==> src/rtl/stepper_step_ctrl.sv <==
// rtl/stepper_step_ctrl.sv - trapezoidal-ramp move controller driving the stepper phase sequencer
// Optional STEP_CTRL_POSITION_EN adds a signed step position counter output.
module stepper_step_ctrl #(
   parameter int CNT_W     = 16,
   parameter int DIV_W     = 20,
   parameter int MIN_DIV   = 2,
   parameter int START_DIV = 1000,
   parameter int ACC_STEP  = 10
) (
   input  logic             clk,
   input  logic             rst,
   input  logic             i_cmd_valid,
   output logic             o_cmd_ready,
   input  logic [CNT_W-1:0] i_cmd_steps,
   input  logic             i_cmd_dir,
   input  logic [DIV_W-1:0] i_cmd_div,
   output logic             o_step,
   output logic             o_dir,
   output logic             o_busy,
   output logic             o_done
`ifdef STEP_CTRL_POSITION_EN
  ,output logic signed [CNT_W+7:0] o_position
`endif
);

   typedef enum logic [2:0] {IDLE, ACCEL, CRUISE, DECEL, DONE} state_t;

   localparam logic [DIV_W-1:0] MIN_C   = DIV_W'(MIN_DIV);
   localparam logic [DIV_W-1:0] START_C = DIV_W'(START_DIV);
   localparam logic [DIV_W-1:0] ACC_C   = DIV_W'(ACC_STEP);

   state_t           state_q, state_d;
   logic [DIV_W-1:0] tgt_q, tgt_d;
   logic [DIV_W-1:0] cur_q, cur_d;
   logic [DIV_W-1:0] timer_q, timer_d;
   logic [CNT_W-1:0] rem_q, rem_d;
   logic [CNT_W-1:0] ramp_q, ramp_d;
   logic             dir_q, dir_d;
   logic             step_q, busy_q, done_q, ready_q;

   logic [DIV_W-1:0] tgt_in, cur_in, cur_up, cur_dn;
   logic [DIV_W:0]   up_sum;

   always_comb begin
      tgt_in = (i_cmd_div < MIN_C) ? MIN_C : i_cmd_div;
      cur_in = (tgt_in > START_C) ? tgt_in : START_C;
      // Widened sum so a period near the top of the range cannot wrap.
      up_sum = {1'b0, cur_q} + {1'b0, ACC_C};
      cur_up = (up_sum > {1'b0, START_C}) ? START_C : up_sum[DIV_W-1:0];
      cur_dn = ((cur_q - tgt_q) > ACC_C) ? (cur_q - ACC_C) : tgt_q;
   end

   always_comb begin
      state_d = state_q;
      tgt_d   = tgt_q;
      cur_d   = cur_q;
      timer_d = timer_q;
      rem_d   = rem_q;
      ramp_d  = ramp_q;
      dir_d   = dir_q;
      case (state_q)
         IDLE: begin
            if (i_cmd_valid) begin
               tgt_d   = tgt_in;
               cur_d   = cur_in;
               timer_d = cur_in;
               rem_d   = i_cmd_steps;
               ramp_d  = '0;
               dir_d   = i_cmd_dir;
               if (i_cmd_steps == '0)
                  state_d = DONE;
               else if (cur_in == tgt_in)
                  state_d = CRUISE;
               else
                  state_d = ACCEL;
            end
         end
         ACCEL, CRUISE, DECEL: begin
            if (timer_q == DIV_W'(1)) begin
               rem_d = rem_q - CNT_W'(1);
               // Decel check outranks accel, which yields triangular short moves.
               if (rem_d == '0) begin
                  state_d = DONE;
               end else if (state_q == DECEL || rem_d <= ramp_q) begin
                  state_d = DECEL;
                  cur_d   = cur_up;
               end else if (state_q == ACCEL) begin
                  ramp_d = ramp_q + CNT_W'(1);
                  cur_d  = cur_dn;
                  if (cur_dn == tgt_q)
                     state_d = CRUISE;
               end
               timer_d = cur_d;
            end else begin
               timer_d = timer_q - DIV_W'(1);
            end
         end
         DONE:    state_d = IDLE;
         default: state_d = IDLE;
      endcase
   end

   always_ff @(posedge clk or posedge rst) begin
      if (rst) begin
         state_q <= IDLE;
         tgt_q   <= '0;
         cur_q   <= '0;
         timer_q <= '0;
         rem_q   <= '0;
         ramp_q  <= '0;
         dir_q   <= 1'b0;
         step_q  <= 1'b0;
         busy_q  <= 1'b0;
         done_q  <= 1'b0;
         ready_q <= 1'b1;
      end else begin
         state_q <= state_d;
         tgt_q   <= tgt_d;
         cur_q   <= cur_d;
         timer_q <= timer_d;
         rem_q   <= rem_d;
         ramp_q  <= ramp_d;
         dir_q   <= dir_d;
         // Outputs are registered from the next state so they line up with state_q.
         step_q  <= (state_d == ACCEL || state_d == CRUISE || state_d == DECEL)
                    && (timer_d == DIV_W'(1));
         busy_q  <= (state_d == ACCEL || state_d == CRUISE || state_d == DECEL);
         done_q  <= (state_d == DONE);
         ready_q <= (state_d == IDLE);
      end
   end

   assign o_step      = step_q;
   assign o_dir       = dir_q;
   assign o_busy      = busy_q;
   assign o_done      = done_q;
   assign o_cmd_ready = ready_q;

`ifdef STEP_CTRL_POSITION_EN
   logic signed [CNT_W+7:0] pos_q;

   always_ff @(posedge clk or posedge rst) begin
      if (rst)
         pos_q <= '0;
      else if (step_q)
         pos_q <= dir_q ? pos_q + (CNT_W+8)'(1) : pos_q - (CNT_W+8)'(1);
   end

   assign o_position = pos_q;
`endif

endmodule
==> config.mk <==
export PLATFORM = asap7
export DESIGN_NAME = stepper_step_ctrl
export DESIGN_NICKNAME = d
export VERILOG_FILES = /design/src/rtl/stepper_step_ctrl.sv
export SDC_FILE = /design/constraint.sdc
export NUM_CORES = 1
export LEC_CHECK = 0
export BUFFER_PORTS_ARGS = -buffer_cell BUFx2_ASAP7_75t_R
export CORE_MARGIN = 1
export CORE_UTILIZATION = 45
export CORNER = TC
export DETAILED_ROUTE_END_ITERATION = 10
export RECOVER_POWER = 50
export SYNTH_ARGS = -nofsm -noshare
export SYNTH_HDL_FRONTEND = slang
export SYNTH_SLANG_ARGS = --single-unit
==> constraint.sdc <==
# times in ps, capacitances in fF
create_clock -name clk -period 730 [get_ports clk]
set_input_delay 73 -clock clk [delete_from_list [all_inputs] [get_ports clk]]
set_output_delay 73 -clock clk [all_outputs]
set_load 0.5 [all_outputs]
==> results list, run 1 <==
- Hold repair after CTS inserted 0 buffers.
* Total number of clock tree sinks: 100
* Commonest non-fill, non-tap cell in the layout: INVx1_ASAP7_75t_R
* Wire length of the first global-routing pass: 6400 um
- The mapped netlist covers 156 sq um.
- The multi-input combinational cells in the finished layout cover a total of 105 sq um.
- Clock transition at the register clock pins on the worst setup and hold paths after CTS: 40 ps
- The worst pin sits at a relative slew slack of -0.609.
* CORE AREA: 341 sq um
- The total overflow left after global routing is 0.
- Detailed placement ended at an HPWL of 3330 um.
- After routing the design area is 165 sq um.
- Die outline height: 20.6 um
- Critical Path Start Type: flop
- The library cells used most frequently in the layout, excluding fill and tap cells, are 118 x INVx1_ASAP7_75t_R, 117 x AO21x1_ASAP7_75t_R, 100 x DFFASRHQNx1_ASAP7_75t_R, 100 x TIEHIx1_ASAP7_75t_R, 98 x OA21x2_ASAP7_75t_R.
- Count of endpoints failing hold in the final timing report: 0
* Tcrit/Tclk final: 0.940
- Status: complete, but fails checks
- Once placement finished, the instance area stood at 163 sq um.
* CTS tree: done
- Violated checks: max-capacitance violations, max-slew violations
* Number of nets in the finished design: 1,413
- Average detailed-routed wire length per instance: 2.87 um
* Number of warnings printed during yosys synthesis: 1
* Required time of the critical path: 790 ps
* Top_reg_cell synth: DFFASRHQNx1_ASAP7_75t_R
* H-tree depth: 3
- The floorplan step set the die width to 20.6 um.
* Number of diodes added for antenna fixing: 0
- Summed over all failing endpoints, the final setup total negative slack is 0 ps.
* Slew at the pin with the worst max-slew slack: 515 ps
- In this run the count of I/O pins placed on the die edge is 45.
- Detailed Route WL: 4350 um
* Residual antenna-violating net count after detailed routing: 0
- Inst Count DP: 1,498
* Number of slew-limit violations in the final report: 52
- The die covers 425 sq um.
- TritonCTS buffer count: 9
* Max-cap violation count: 1
- The via count of the first global-routing pass came to 11.0k.
* Count of final setup violators: 0
* Clk buf depth: 2
* Flip-flop and latch count after synthesis: 100
- The worst setup path is captured at a flop.
* Kind of path behind the tightest hold check: primary input to flop
* Leakage power summed over all cells: 123 nW
- In the final layout, the share of cells above drive strength 1 is 0.301.
* Number of search-and-repair iterations in the first detailed-routing pass: 4
- The clock arrives with 9.39 ps of skew.
- Gates resized during post-CTS repair numbered 0.
* Number of post-CTS setup repair buffers: 0
- After detailed routing, the number of remaining DRC violations is 0.
* Sequential cell area in the final layout: 37.9 sq um
* Endpoint arrival time on the critical path: 746 ps
- The tree is rooted in a BUFx4_ASAP7_75t_R.
- Fill cells in the final layout number 1,901.
- Number of instances in the synthesized netlist: 1,282
* Pin count of the biggest net entering global routing: 52
* Starting utilization of the core area: 0.457
- After detailed routing, the number of vias per cell comes to 8.66.
- From synthesis to final layout, the design area changed by 5.86%.
- Area share of the largest cell type after synthesis: 0.243
- For this run, the register share of the synthesized area comes to 0.243.
* Cell Pwr Density: 9600 mW/mm^2
- Top cells by area, synth: DFFASRHQNx1_ASAP7_75t_R 24%, AO21x1_ASAP7_75t_R 6.6%, OA21x2_ASAP7_75t_R 6.4%
- Via count of the routed design: 13.1k
- Minimum period implied by the final worst setup slack: 686 ps
- The netlist uses 47 different library cells.
- The first routing iteration left 375 violations.
- After the flow finishes, the layout carries non-filler instances totaling 1,514.
- Worst supply voltage drop on vdd: 2.55 mV
* Worst-skew pair later-pin latency: 77 ps
- Maximum frequency from static timing analysis: 1.46 GHz
* Total GRT Usage: 0.120
- Leading area contributor after synthesis: DFFASRHQNx1_ASAP7_75t_R
* Std-Cell Rows: 68
- Util after Layout: 0.484
- RSZ-0062 raised after global routing: false
- Average cell area after synthesis: 0.122 sq um
- Setup Crit Path Kind: flop to flop
- Setup slack, reg-to-reg: 44 ps
- Routability Congestion: 0.632
- Crit-path max FO: 18
- In this run the tool buffered the top-level ports with 44 buffer cells.
- Of all flip-flops after synthesis, the portion carrying an async set or reset was 1.00.
-- final cells by class --
class | count | area share
multi-input cells | 967 | 0.638
flip-flops and latches | 100 | 0.230
repair buffers | 74 | 0.0356
inverters | 121 | 0.0323
tie cells | 100 | 0.0265
well taps | 136 | 0.0240
clock inverters | 7 | 0.00857
clock buffers | 9 | 0.00557
-- synthesized netlist by cell type, drive strengths merged (46+ instances only) --
| library cell | number |
|---|---|
| DFFASRHQN | 100 |
| AO21 | 118 |
| AND4 | 46 |
| AND2 | 70 |
| OA21 | 98 |
| NAND2 | 81 |
| INV | 121 |
| OAI21 | 51 |
| AND3 | 61 |
| XNOR2 | 47 |
| OR3 | 58 |
| BUF | 93 |
-- critical path, cell delays in order (launching register included) --
cell and delay, ps:
DFFASRHQNx1_ASAP7_75t_R 93, XNOR2x1_ASAP7_75t_R 50, AND2x2_ASAP7_75t_R 32, AO32x1_ASAP7_75t_R 39
OAI21x1_ASAP7_75t_R 33, NAND2x1_ASAP7_75t_R 25, XNOR2x2_ASAP7_75t_R 33, AND5x1_ASAP7_75t_R 41
AND4x1_ASAP7_75t_R 93, AO221x1_ASAP7_75t_R 61, AO221x1_ASAP7_75t_R 31, OA21x2_ASAP7_75t_R 26
AND5x1_ASAP7_75t_R 42, AND4x1_ASAP7_75t_R 31, AND4x2_ASAP7_75t_R 33
-- final timing paths --
check / end / cells past startpoint / start
worst min-delay path: tgt_q[3]$_DFFE_PP0P_ / 2 / i_cmd_div[3]
worst max register to register: o_step$_DFF_PP0_ / 14 / tgt_q[6]$_DFFE_PP0P_
max in group asynchronous: rem_q[8]$_DFFE_PP0P_ / 3 / rst
worst min register to register: ramp_q[9]$_DFFE_PP0P_ / 1 / ramp_q[9]$_DFFE_PP0P_
min in group asynchronous: timer_q[1]$_DFF_PP0_ / 2 / rst
worst max-delay path: o_step$_DFF_PP0_ / 14 / tgt_q[6]$_DFFE_PP0P_
-- registers in the layout, summed over array words and instances (netlist names), 3 cells and up --
register / count
cur_q: 20
tgt_q: 20
timer_q: 20
ramp_q: 16
rem_q: 16
state_q: 3
-- logic make-up (layout without fill, tap and decap cells) --
| family | Yosys count | in the layout | synth area share |
|---|---|---|---|
| and+or+nand+nor | 432 | 432 | 0.259 |
| other | 1 | 100 | 0.000281 |
| AOI/OAI and AO/OA | 464 | 464 | 0.343 |
| xor gates and xnor gates | 67 | 67 | 0.0693 |
| adders and majority gates | 4 | 4 | 0.00337 |
| buffers and inverters | 214 | 211 | 0.0817 |
| DFF | 100 | 100 | 0.243 |
-- through the flow --
step	hold slack [ps]	power, mW	worst slack, ps
3_5_place_dp	59.9	1.48	58.6
6_report	17.7	1.58	43.7
4_1_cts	14.8	1.57	50.8
2_1_floorplan	57.7	1.34	147
5_1_grt	12.0	1.64	28.2
3_3_place_gp	59.3	1.47	60.8
-- per-layer routing --
layer	wire, um	share of wire	track usage	vias up
M4	584	0.13	0.0419	78
M7	0	0	0	-
M6	0	0	0	0
M3	1940	0.45	0.216	1011
M1	-	-	-	4745
M2	1750	0.40	0.313	7271
M5	73	0.017	0.0188	4
-- power breakdown --
part           switching, mW  internal (mW)
combinational          0.583          0.544
sequential             0.117          0.241
clock                 0.0696         0.0297
total                  0.769          0.815
Power figures use the tool's default switching activity.
==> run 2: changes to the inputs <==
--- a/config.mk
+++ b/config.mk
@@ -7,9 +7,10 @@
 export LEC_CHECK = 0
 export BUFFER_PORTS_ARGS = -buffer_cell BUFx2_ASAP7_75t_R
 export CORE_MARGIN = 1
-export CORE_UTILIZATION = 45
+export CORE_UTILIZATION = 62
 export CORNER = TC
 export DETAILED_ROUTE_END_ITERATION = 10
+export PLACE_DENSITY = 0.82
 export RECOVER_POWER = 50
 export SYNTH_ARGS = -nofsm -noshare
 export SYNTH_HDL_FRONTEND = slang
==> run 2 against run 1 <==
  * The flow still finishes with violations (max-capacitance violations, max-slew violations)
  * Fmax grew 0.46%
  * Final area shrank 0.90%
  * Cell count shrank 1.5%
  * First-iteration DRC count shrank 19%
  * Critical path depth is the same
  * Clock-buffer cell count grew 3
  * Routed wire length shrank 8.7%
  * Combinational power is essentially flat
==> results list, run 2 (synthesized netlist as in run 1, its figures left out) <==
- Across the whole layout, storage elements account for 37.9 sq um.
- Total number of clock tree sinks: 100
* RSZ-0062 raised after global routing: false
- Critical Path Start Type: flop
* Tcrit/Tclk final: 0.936
* Clock transition at the register clock pins on the worst setup and hold paths after CTS: 32 ps
- Leaving out fill and tap cells, the most frequent cells in the layout are 118 x INVx1_ASAP7_75t_R, 117 x AO21x1_ASAP7_75t_R, 100 x DFFASRHQNx1_ASAP7_75t_R, 100 x TIEHIx1_ASAP7_75t_R, 98 x OA21x2_ASAP7_75t_R.
- Top-level I/O count: 45
- Worst supply voltage drop on vdd: 4.70 mV
- Filler cells: 1,388
* CTS Hold Bufs: 0
- STA classifies the critical path endpoint as a flop.
* CORE AREA: 248 sq um
- Pin count of the biggest net entering global routing: 53
- Final instance area: 164 sq um
- After detailed routing, the number of remaining DRC violations is 0.
* Number of global-route vias before repair: 11.3k
- Clk root buf: BUFx4_ASAP7_75t_R
- CTS tree: done
- Slew at the pin with the worst max-slew slack: 474 ps
- Delay of the slowest critical-path stage: 98 ps
- The number of pins with negative max-slew slack in the final report is 50.
- Data on the critical path arrives at its endpoint at 733 ps.
- Across the routed clock network, the largest skew measured is 7.12 ps.
- Total area of multi-input combinational cells: 105 sq um
* Setup Crit Path Kind: flop to flop
* Cell Pwr Density: 9610 mW/mm^2
- Maximum frequency from static timing analysis: 1.46 GHz
- From bottom edge to top edge, the die measures 17.9 um.
* Count of final setup violators: 0
* Via count of the routed design: 13.3k
* Std-Cell Rows: 58
- On the critical path, the stage with the largest delay is an instance of DFFASRHQNx1_ASAP7_75t_R.
- The run finished, with violations left.
- The routed design has 3970 um of wire.
* Final setup TNS: 0 ps
* M3 Routed Length: 1820 um
- H-tree depth: 3
- Relative area change from synthesis to final layout: 4.90%
- Cts repair resizes: 0
* Proportion of layout cells with a drive suffix above 1: 0.300
* Worst slew slack as a fraction of its limit: -0.480
- The count of nets left with antenna violations once routing finished came out at 0.
- The library cell used most frequently in the layout, excluding fill and tap cells, is INVx1_ASAP7_75t_R.
* Total half-perimeter wirelength after legalization and detailed placement: 3050 um
- Die Footprint: 319 sq um
- Per-cell via count in the routed design: 8.90
- For this configuration, the core starts out at a cell density of 0.629.
- Number of diodes added for antenna fixing: 0
- Prior to clock tree synthesis, the placed netlist has a worst setup slack of 63.8 ps.
* Post-route M2 wirelength: 1280 um
* Detailed Route Iter0 Violations: 305
* Kind of path behind the tightest hold check: primary input to flop
- Worst hold slack: 22.0 ps
- M4 routed wirelength: 764 um
- Post-DP Area: 162 sq um
- TritonCTS buffer count: 9
- The critical path goes through INVx1 -> AO22x1 -> AO32x1 -> OAI21x1 -> NAND2x1 -> XNOR2x2 -> AND5x1 -> AND4x1 -> AO221x1 -> AO221x1 -> OA21x2 -> AND5x1 -> AND4x1 -> AND4x2.
- At the end of the flow, the number of nets in the layout was 1,410.
- Max-cap violation count: 1
* Required time of the critical path: 780 ps
- Number of search-and-repair iterations in the first detailed-routing pass: 5
- The checks that failed: max-capacitance violations, max-slew violations.
* Number of I/O port buffers: 44
* Wire length of the first global-routing pass: 6040 um
- Count of endpoints failing hold in the final timing report: 0
- Leakage power summed over all cells: 123 nW
- Power consumption: 1.57 mW
- Total GRT Usage: 0.147
- The congestion estimate from routability-driven global placement came to 0.642.
- Setup slack on the critical path of the routed design comes to 46.8 ps.
* Crit-path max FO: 18
* Number of post-CTS setup repair buffers: 0
- Horizontal die dimension: 17.9 um
- Worst-skew pair later-pin latency: 71 ps
* Average detailed-routed wire length per instance: 2.66 um
- Minimum period implied by the final worst setup slack: 683 ps
* Remaining global-route overflow: 0
* Clk buf depth: 2
* Registers with the highest flip-flop counts: cur_q: 20 flops, tgt_q: 20 flops, timer_q: 20 flops
## run 2: cell types whose count changed in the layout (fill, tap and decap cells not counted), sizes merged
cell / before / now
CKINVDC: 3 / 0
## run 2: path summary, 6_finish.rpt
check | end | startpoint | depth (start not counted) | slack (ps)
worst max-delay path | o_step$_DFF_PP0_ | cur_q[3]$_DFFE_PP0P_ | 14 | 47
max in group asynchronous | rem_q[13]$_DFFE_PP0P_ | rst | 3 | 391
worst min-delay path | o_dir$_DFFE_PP0P_ | i_cmd_dir | 2 | 22
worst max register to register | o_step$_DFF_PP0_ | cur_q[3]$_DFFE_PP0P_ | 14 | 47
worst min register to register | ramp_q[9]$_DFFE_PP0P_ | ramp_q[9]$_DFFE_PP0P_ | 1 | 59
min in group asynchronous | cur_q[7]$_DFFE_PP0P_ | rst | 2 | 110
## run 2: cell type report
cell class,instances,share of cell area
multi-input cells,967,0.643
flip-flops and latches,100,0.232
repair buffers,71,0.0340
inverters,121,0.0326
tie cells,100,0.0268
well taps,116,0.0207
clock buffers,12,0.00838
clock inverters,4,0.00232
## run 2: critical path, delay by kind of cell, from the launching register on
kind | cells | cell delay [ps]
xor+xnor | 1 | 33
flops | 1 | 98
compound gates | 6 | 233
simple gates | 6 | 259
buf+inv | 1 | 32
## run 2: metal layers
layer  track usage  vias to the layer above  share of wire
M4          0.0463                       86           0.19
M5          0.0292                        2          0.024
M7               0                        -              0
M3           0.277                     1321           0.46
M6               0                        0        0.00050
M1               -                     4739              -
M2           0.370                     7117           0.32
## run 2: report_power, final
part | internal, mW | switching [mW] | total (mW)
Combinational | 0.541 | 0.573 | 1.11
Clock | 0.0371 | 0.0591 | 0.0962
Sequential | 0.241 | 0.120 | 0.361
## run 2: metrics by stage
| step | instances | utilization |
|---|---|---|
| 4_1_cts | 1491 | 0.660 |
| 3_3_place_gp | 1475 | 0.653 |
| 2_1_floorplan | 1381 | - |
| 6_report | 1491 | 0.660 |
| 5_1_grt | 1491 | 0.660 |
| 3_5_place_dp | 1475 | 0.653 |
==> run 3: changes to the inputs <==
--- a/config.mk
+++ b/config.mk
@@ -9,9 +9,11 @@
 export CORE_MARGIN = 1
 export CORE_UTILIZATION = 62
 export CORNER = TC
+export CTS_CLUSTER_DIAMETER = 8
 export DETAILED_ROUTE_END_ITERATION = 10
 export PLACE_DENSITY = 0.82
 export RECOVER_POWER = 50
+export SLEW_MARGIN = 20
 export SYNTH_ARGS = -nofsm -noshare
 export SYNTH_HDL_FRONTEND = slang
 export SYNTH_SLANG_ARGS = --single-unit
==> constraint.sdc (replaced) <==
# times in ps, capacitances in fF
create_clock -name clk -period 870 [get_ports clk]
set_input_delay 87 -clock clk [delete_from_list [all_inputs] [get_ports clk]]
set_output_delay 87 -clock clk [all_outputs]
set_load 0.5 [all_outputs]
==> run 3 against run 2 <==
  * The flow finishes with violations (max-slew violations)
  * Global-route usage is 0.076 points lower
  * Non-clock buffer count is 23 lower
  * Sequential cell count stayed put
  * Routed wire length is 0.40% lower
  * Fmax is 5.8% lower
  * Via count is 0.22% lower
  * Register-to-register slack better by 98 ps
  * Worst hold slack better by 13 ps
  * Cell count is 1.6% lower
  * Clock-buffer cell count stayed put
  * Clock power is 12% lower
  * Largest cell class unchanged
  * Largest power group unchanged
==> results list, run 3 (synthesized netlist as in run 1, its figures left out) <==
- The flow ran to the end, but the final reports show violations.
- Violated checks: max-slew violations
- The first global-routing pass estimated 6010 um of wire.
- Max-cap violation count: 0
- Grouping stages by cell kind, the critical path spends the most delay in simple AND/OR/NAND/NOR gates.
* Buf/Inv on CP: 1
- Detailed Route WL: 3960 um
- In this run the static leakage power is 119 nW.
* Most frequent cells in the layout: 118 x INVx1_ASAP7_75t_R, 117 x AO21x1_ASAP7_75t_R, 100 x DFFASRHQNx1_ASAP7_75t_R, 100 x TIEHIx1_ASAP7_75t_R, 98 x OA21x2_ASAP7_75t_R
* Die Footprint: 319 sq um
- Number of post-CTS setup repair buffers: 0
- The worst hold path begins at i_cmd_dir.
* Remaining global-route overflow: 0
- STA classifies the critical path endpoint as a flop.
- Setup Crit Path Kind: flop to flop
- Cell Pwr Density: 8050 mW/mm^2
- Clock tree synthesis found a total of 100 sinks.
* Minimum period implied by the final worst setup slack: 725 ps
- Of all nets on the critical path, the largest fanout is 18.
- The detailed router put a total of 1290 um of wire on M2.
- Dividing the final minimum period by the clock period gives 0.834.
- The first TritonRoute pass finished after 4 iterations.
- Count of endpoints failing hold in the final timing report: 0
* Power consumption: 1.30 mW
* Start point of the critical path: cur_q[6]$_DFFE_PP0P_
- For the final database, setup skew stands at 7.49 ps.
- The repair_antennas step left the layout with diodes totalling 0.
* Relative area change from synthesis to final layout: 3.80%
* Via count of the routed design: 13.2k
* Number of global-route vias before repair: 11.1k
* Kind of path behind the tightest hold check: primary input to flop
- After detailed routing, the average wire length per cell comes to 2.70 um.
* Delay of the slowest critical-path stage: 104 ps
- Horizontal die dimension: 17.9 um
- In this run, post-CTS hold repair placed 0 buffers.
- Traced cell by cell, the critical path runs through INVx1 -> AO22x1 -> AO32x1 -> OAI21x1 -> NAND2x1 -> XNOR2x2 -> AND5x1 -> AND4x1 -> AO221x1 -> AO221x1 -> OA21x2 -> AND5x1 -> AND4x1 -> AND4x2.
* Std-Cell Rows: 58
* Total GRT Usage: 0.146
- The worst setup path is launched from a flop.
- Clk root buf: BUFx4_ASAP7_75t_R
- For this run, design rule violations remaining after detail routing come to 0.
* TritonCTS buffer count: 9
- The critical path crosses 14 cells after its start point.
* Routability Congestion: 0.643
- Proportion of layout cells with a drive suffix above 1: 0.287
- The library cell used most frequently in the layout, excluding fill and tap cells, is INVx1_ASAP7_75t_R.
- Headroom to the max-slew limit came out at -0.0310.
- Final setup TNS: 0 ps
* Endpoint arrival time on the critical path: 776 ps
- Worst-skew pair later-pin latency: 71 ps
* Number of nets in the finished design: 1,387
* Pin count of the biggest net entering global routing: 67
* Required time of the critical path: 921 ps
- RSZ-0062 raised after global routing: false
- Residual antenna-violating net count after detailed routing: 0
* M4 routed wirelength: 736 um
* Worst supply voltage drop on vdd: 4.26 mV
- In this run the tool buffered the top-level ports with 44 buffer cells.
- Post-CTS repair changed the size of 0 cells.
- Setup violations remaining at the end of the flow were counted as 0.
- TritonCTS built the clock tree.
- Starting utilization of the core area: 0.629
- Along the worst hold path, the cell count comes to 2.
- The routed design uses 1820 um of M3 wire.
* Per-cell via count in the routed design: 9.02
- Maximum frequency from static timing analysis: 1.38 GHz
- Registers with the highest flip-flop counts: cur_q: 20 flops, tgt_q: 20 flops, timer_q: 20 flops
* Worst R2R Path Depth: 14
- Slew at the pin with the worst max-slew slack: 330 ps
* Top metal layer carrying routed signals: M6
- Crit-path slowest cell: DFFASRHQNx1_ASAP7_75t_R
- CORE AREA: 248 sq um
* Die outline height: 17.9 um
- Top-level I/O count: 45
- Startpoint of the lowest-slack register-to-register path: cur_q[6]$_DFFE_PP0P_
- Clock-pin slew was measured on the worst setup and hold paths at 32 ps.
- Total half-perimeter wirelength after legalization and detailed placement: 2960 um
- H-tree depth: 3
- Clk buf depth: 2
- The number of pins with negative max-slew slack in the final report came to 57.
- After the first detailed-routing iteration, the DRC count stood at 566.
## run 3: changes by cell type in the layout (fill, tap and decap cells not counted)
cell                      previous run  this run
BUFx10_ASAP7_75t_R                   1         2
BUFx2_ASAP7_75t_R                   46        45
INVx3_ASAP7_75t_R                    2         0
INVx5_ASAP7_75t_R                    0         1
BUFx3_ASAP7_75t_R                   26         3
CKINVDCx6p67_ASAP7_75t_R             0         1
INVx6_ASAP7_75t_R                    2         0
INVx4_ASAP7_75t_R                    0         1
## run 3: final cells by class
class	count	area, sq um
sequential	100	37.9
timing repair buffer	48	3.54
inverter	121	5.34
clock buffer	12	1.50
clock inverter	3	0.539
tie	100	4.37
tap	116	3.38
multi-input combinational	967	105
fill	1414	86.0
## run 3: worst paths after layout
path	endpoint	slack, ps
max reg2reg	o_step$_DFF_PP0_	145
min	o_dir$_DFFE_PP0P_	36
max in group asynchronous	ramp_q[9]$_DFFE_PP0P_	532
max	o_step$_DFF_PP0_	145
min reg2reg	ramp_q[9]$_DFFE_PP0P_	59
min in group asynchronous	timer_q[1]$_DFF_PP0_	96
## run 3: layer usage
layer | vias to the layer above | GRT usage
M1 | 4692 | -
M2 | 7051 | 0.368
M3 | 1358 | 0.273
M4 | 129 | 0.0508
M5 | 6 | 0.0272
M6 | 0 | 0
M7 | - | 0
## run 3: power by group
| part | switching (mW) | leakage [nW] | internal, mW |
|---|---|---|---|
| combinational | 0.451 | 99.6 | 0.439 |
| sequential | 0.125 | 17.5 | 0.203 |
| clock | 0.0502 | 2.33 | 0.0346 |
## run 3: worst reg2reg max path, stage by stage (launching register included)
cell	delay (ps)
DFFASRHQNx1_ASAP7_75t_R	104
INVx1_ASAP7_75t_R	62
AO22x1_ASAP7_75t_R	44
AO32x1_ASAP7_75t_R	42
OAI21x1_ASAP7_75t_R	35
NAND2x1_ASAP7_75t_R	27
XNOR2x2_ASAP7_75t_R	34
AND5x1_ASAP7_75t_R	41
AND4x1_ASAP7_75t_R	93
AO221x1_ASAP7_75t_R	65
AO221x1_ASAP7_75t_R	31
OA21x2_ASAP7_75t_R	26
AND5x1_ASAP7_75t_R	42
AND4x1_ASAP7_75t_R	30
AND4x2_ASAP7_75t_R	32
## run 3: stage by stage
step	area, sq um	hold slack (ps)	std cells	util	setup WS, ps
floorplan	160	57.7	1381	-	287
global placement	160	59.9	1452	0.645	177
detailed placement	160	60.4	1452	0.645	166
CTS	162	34.1	1467	0.653	159
global route	162	32.1	1467	0.653	134
finish	162	35.5	1467	0.653	145
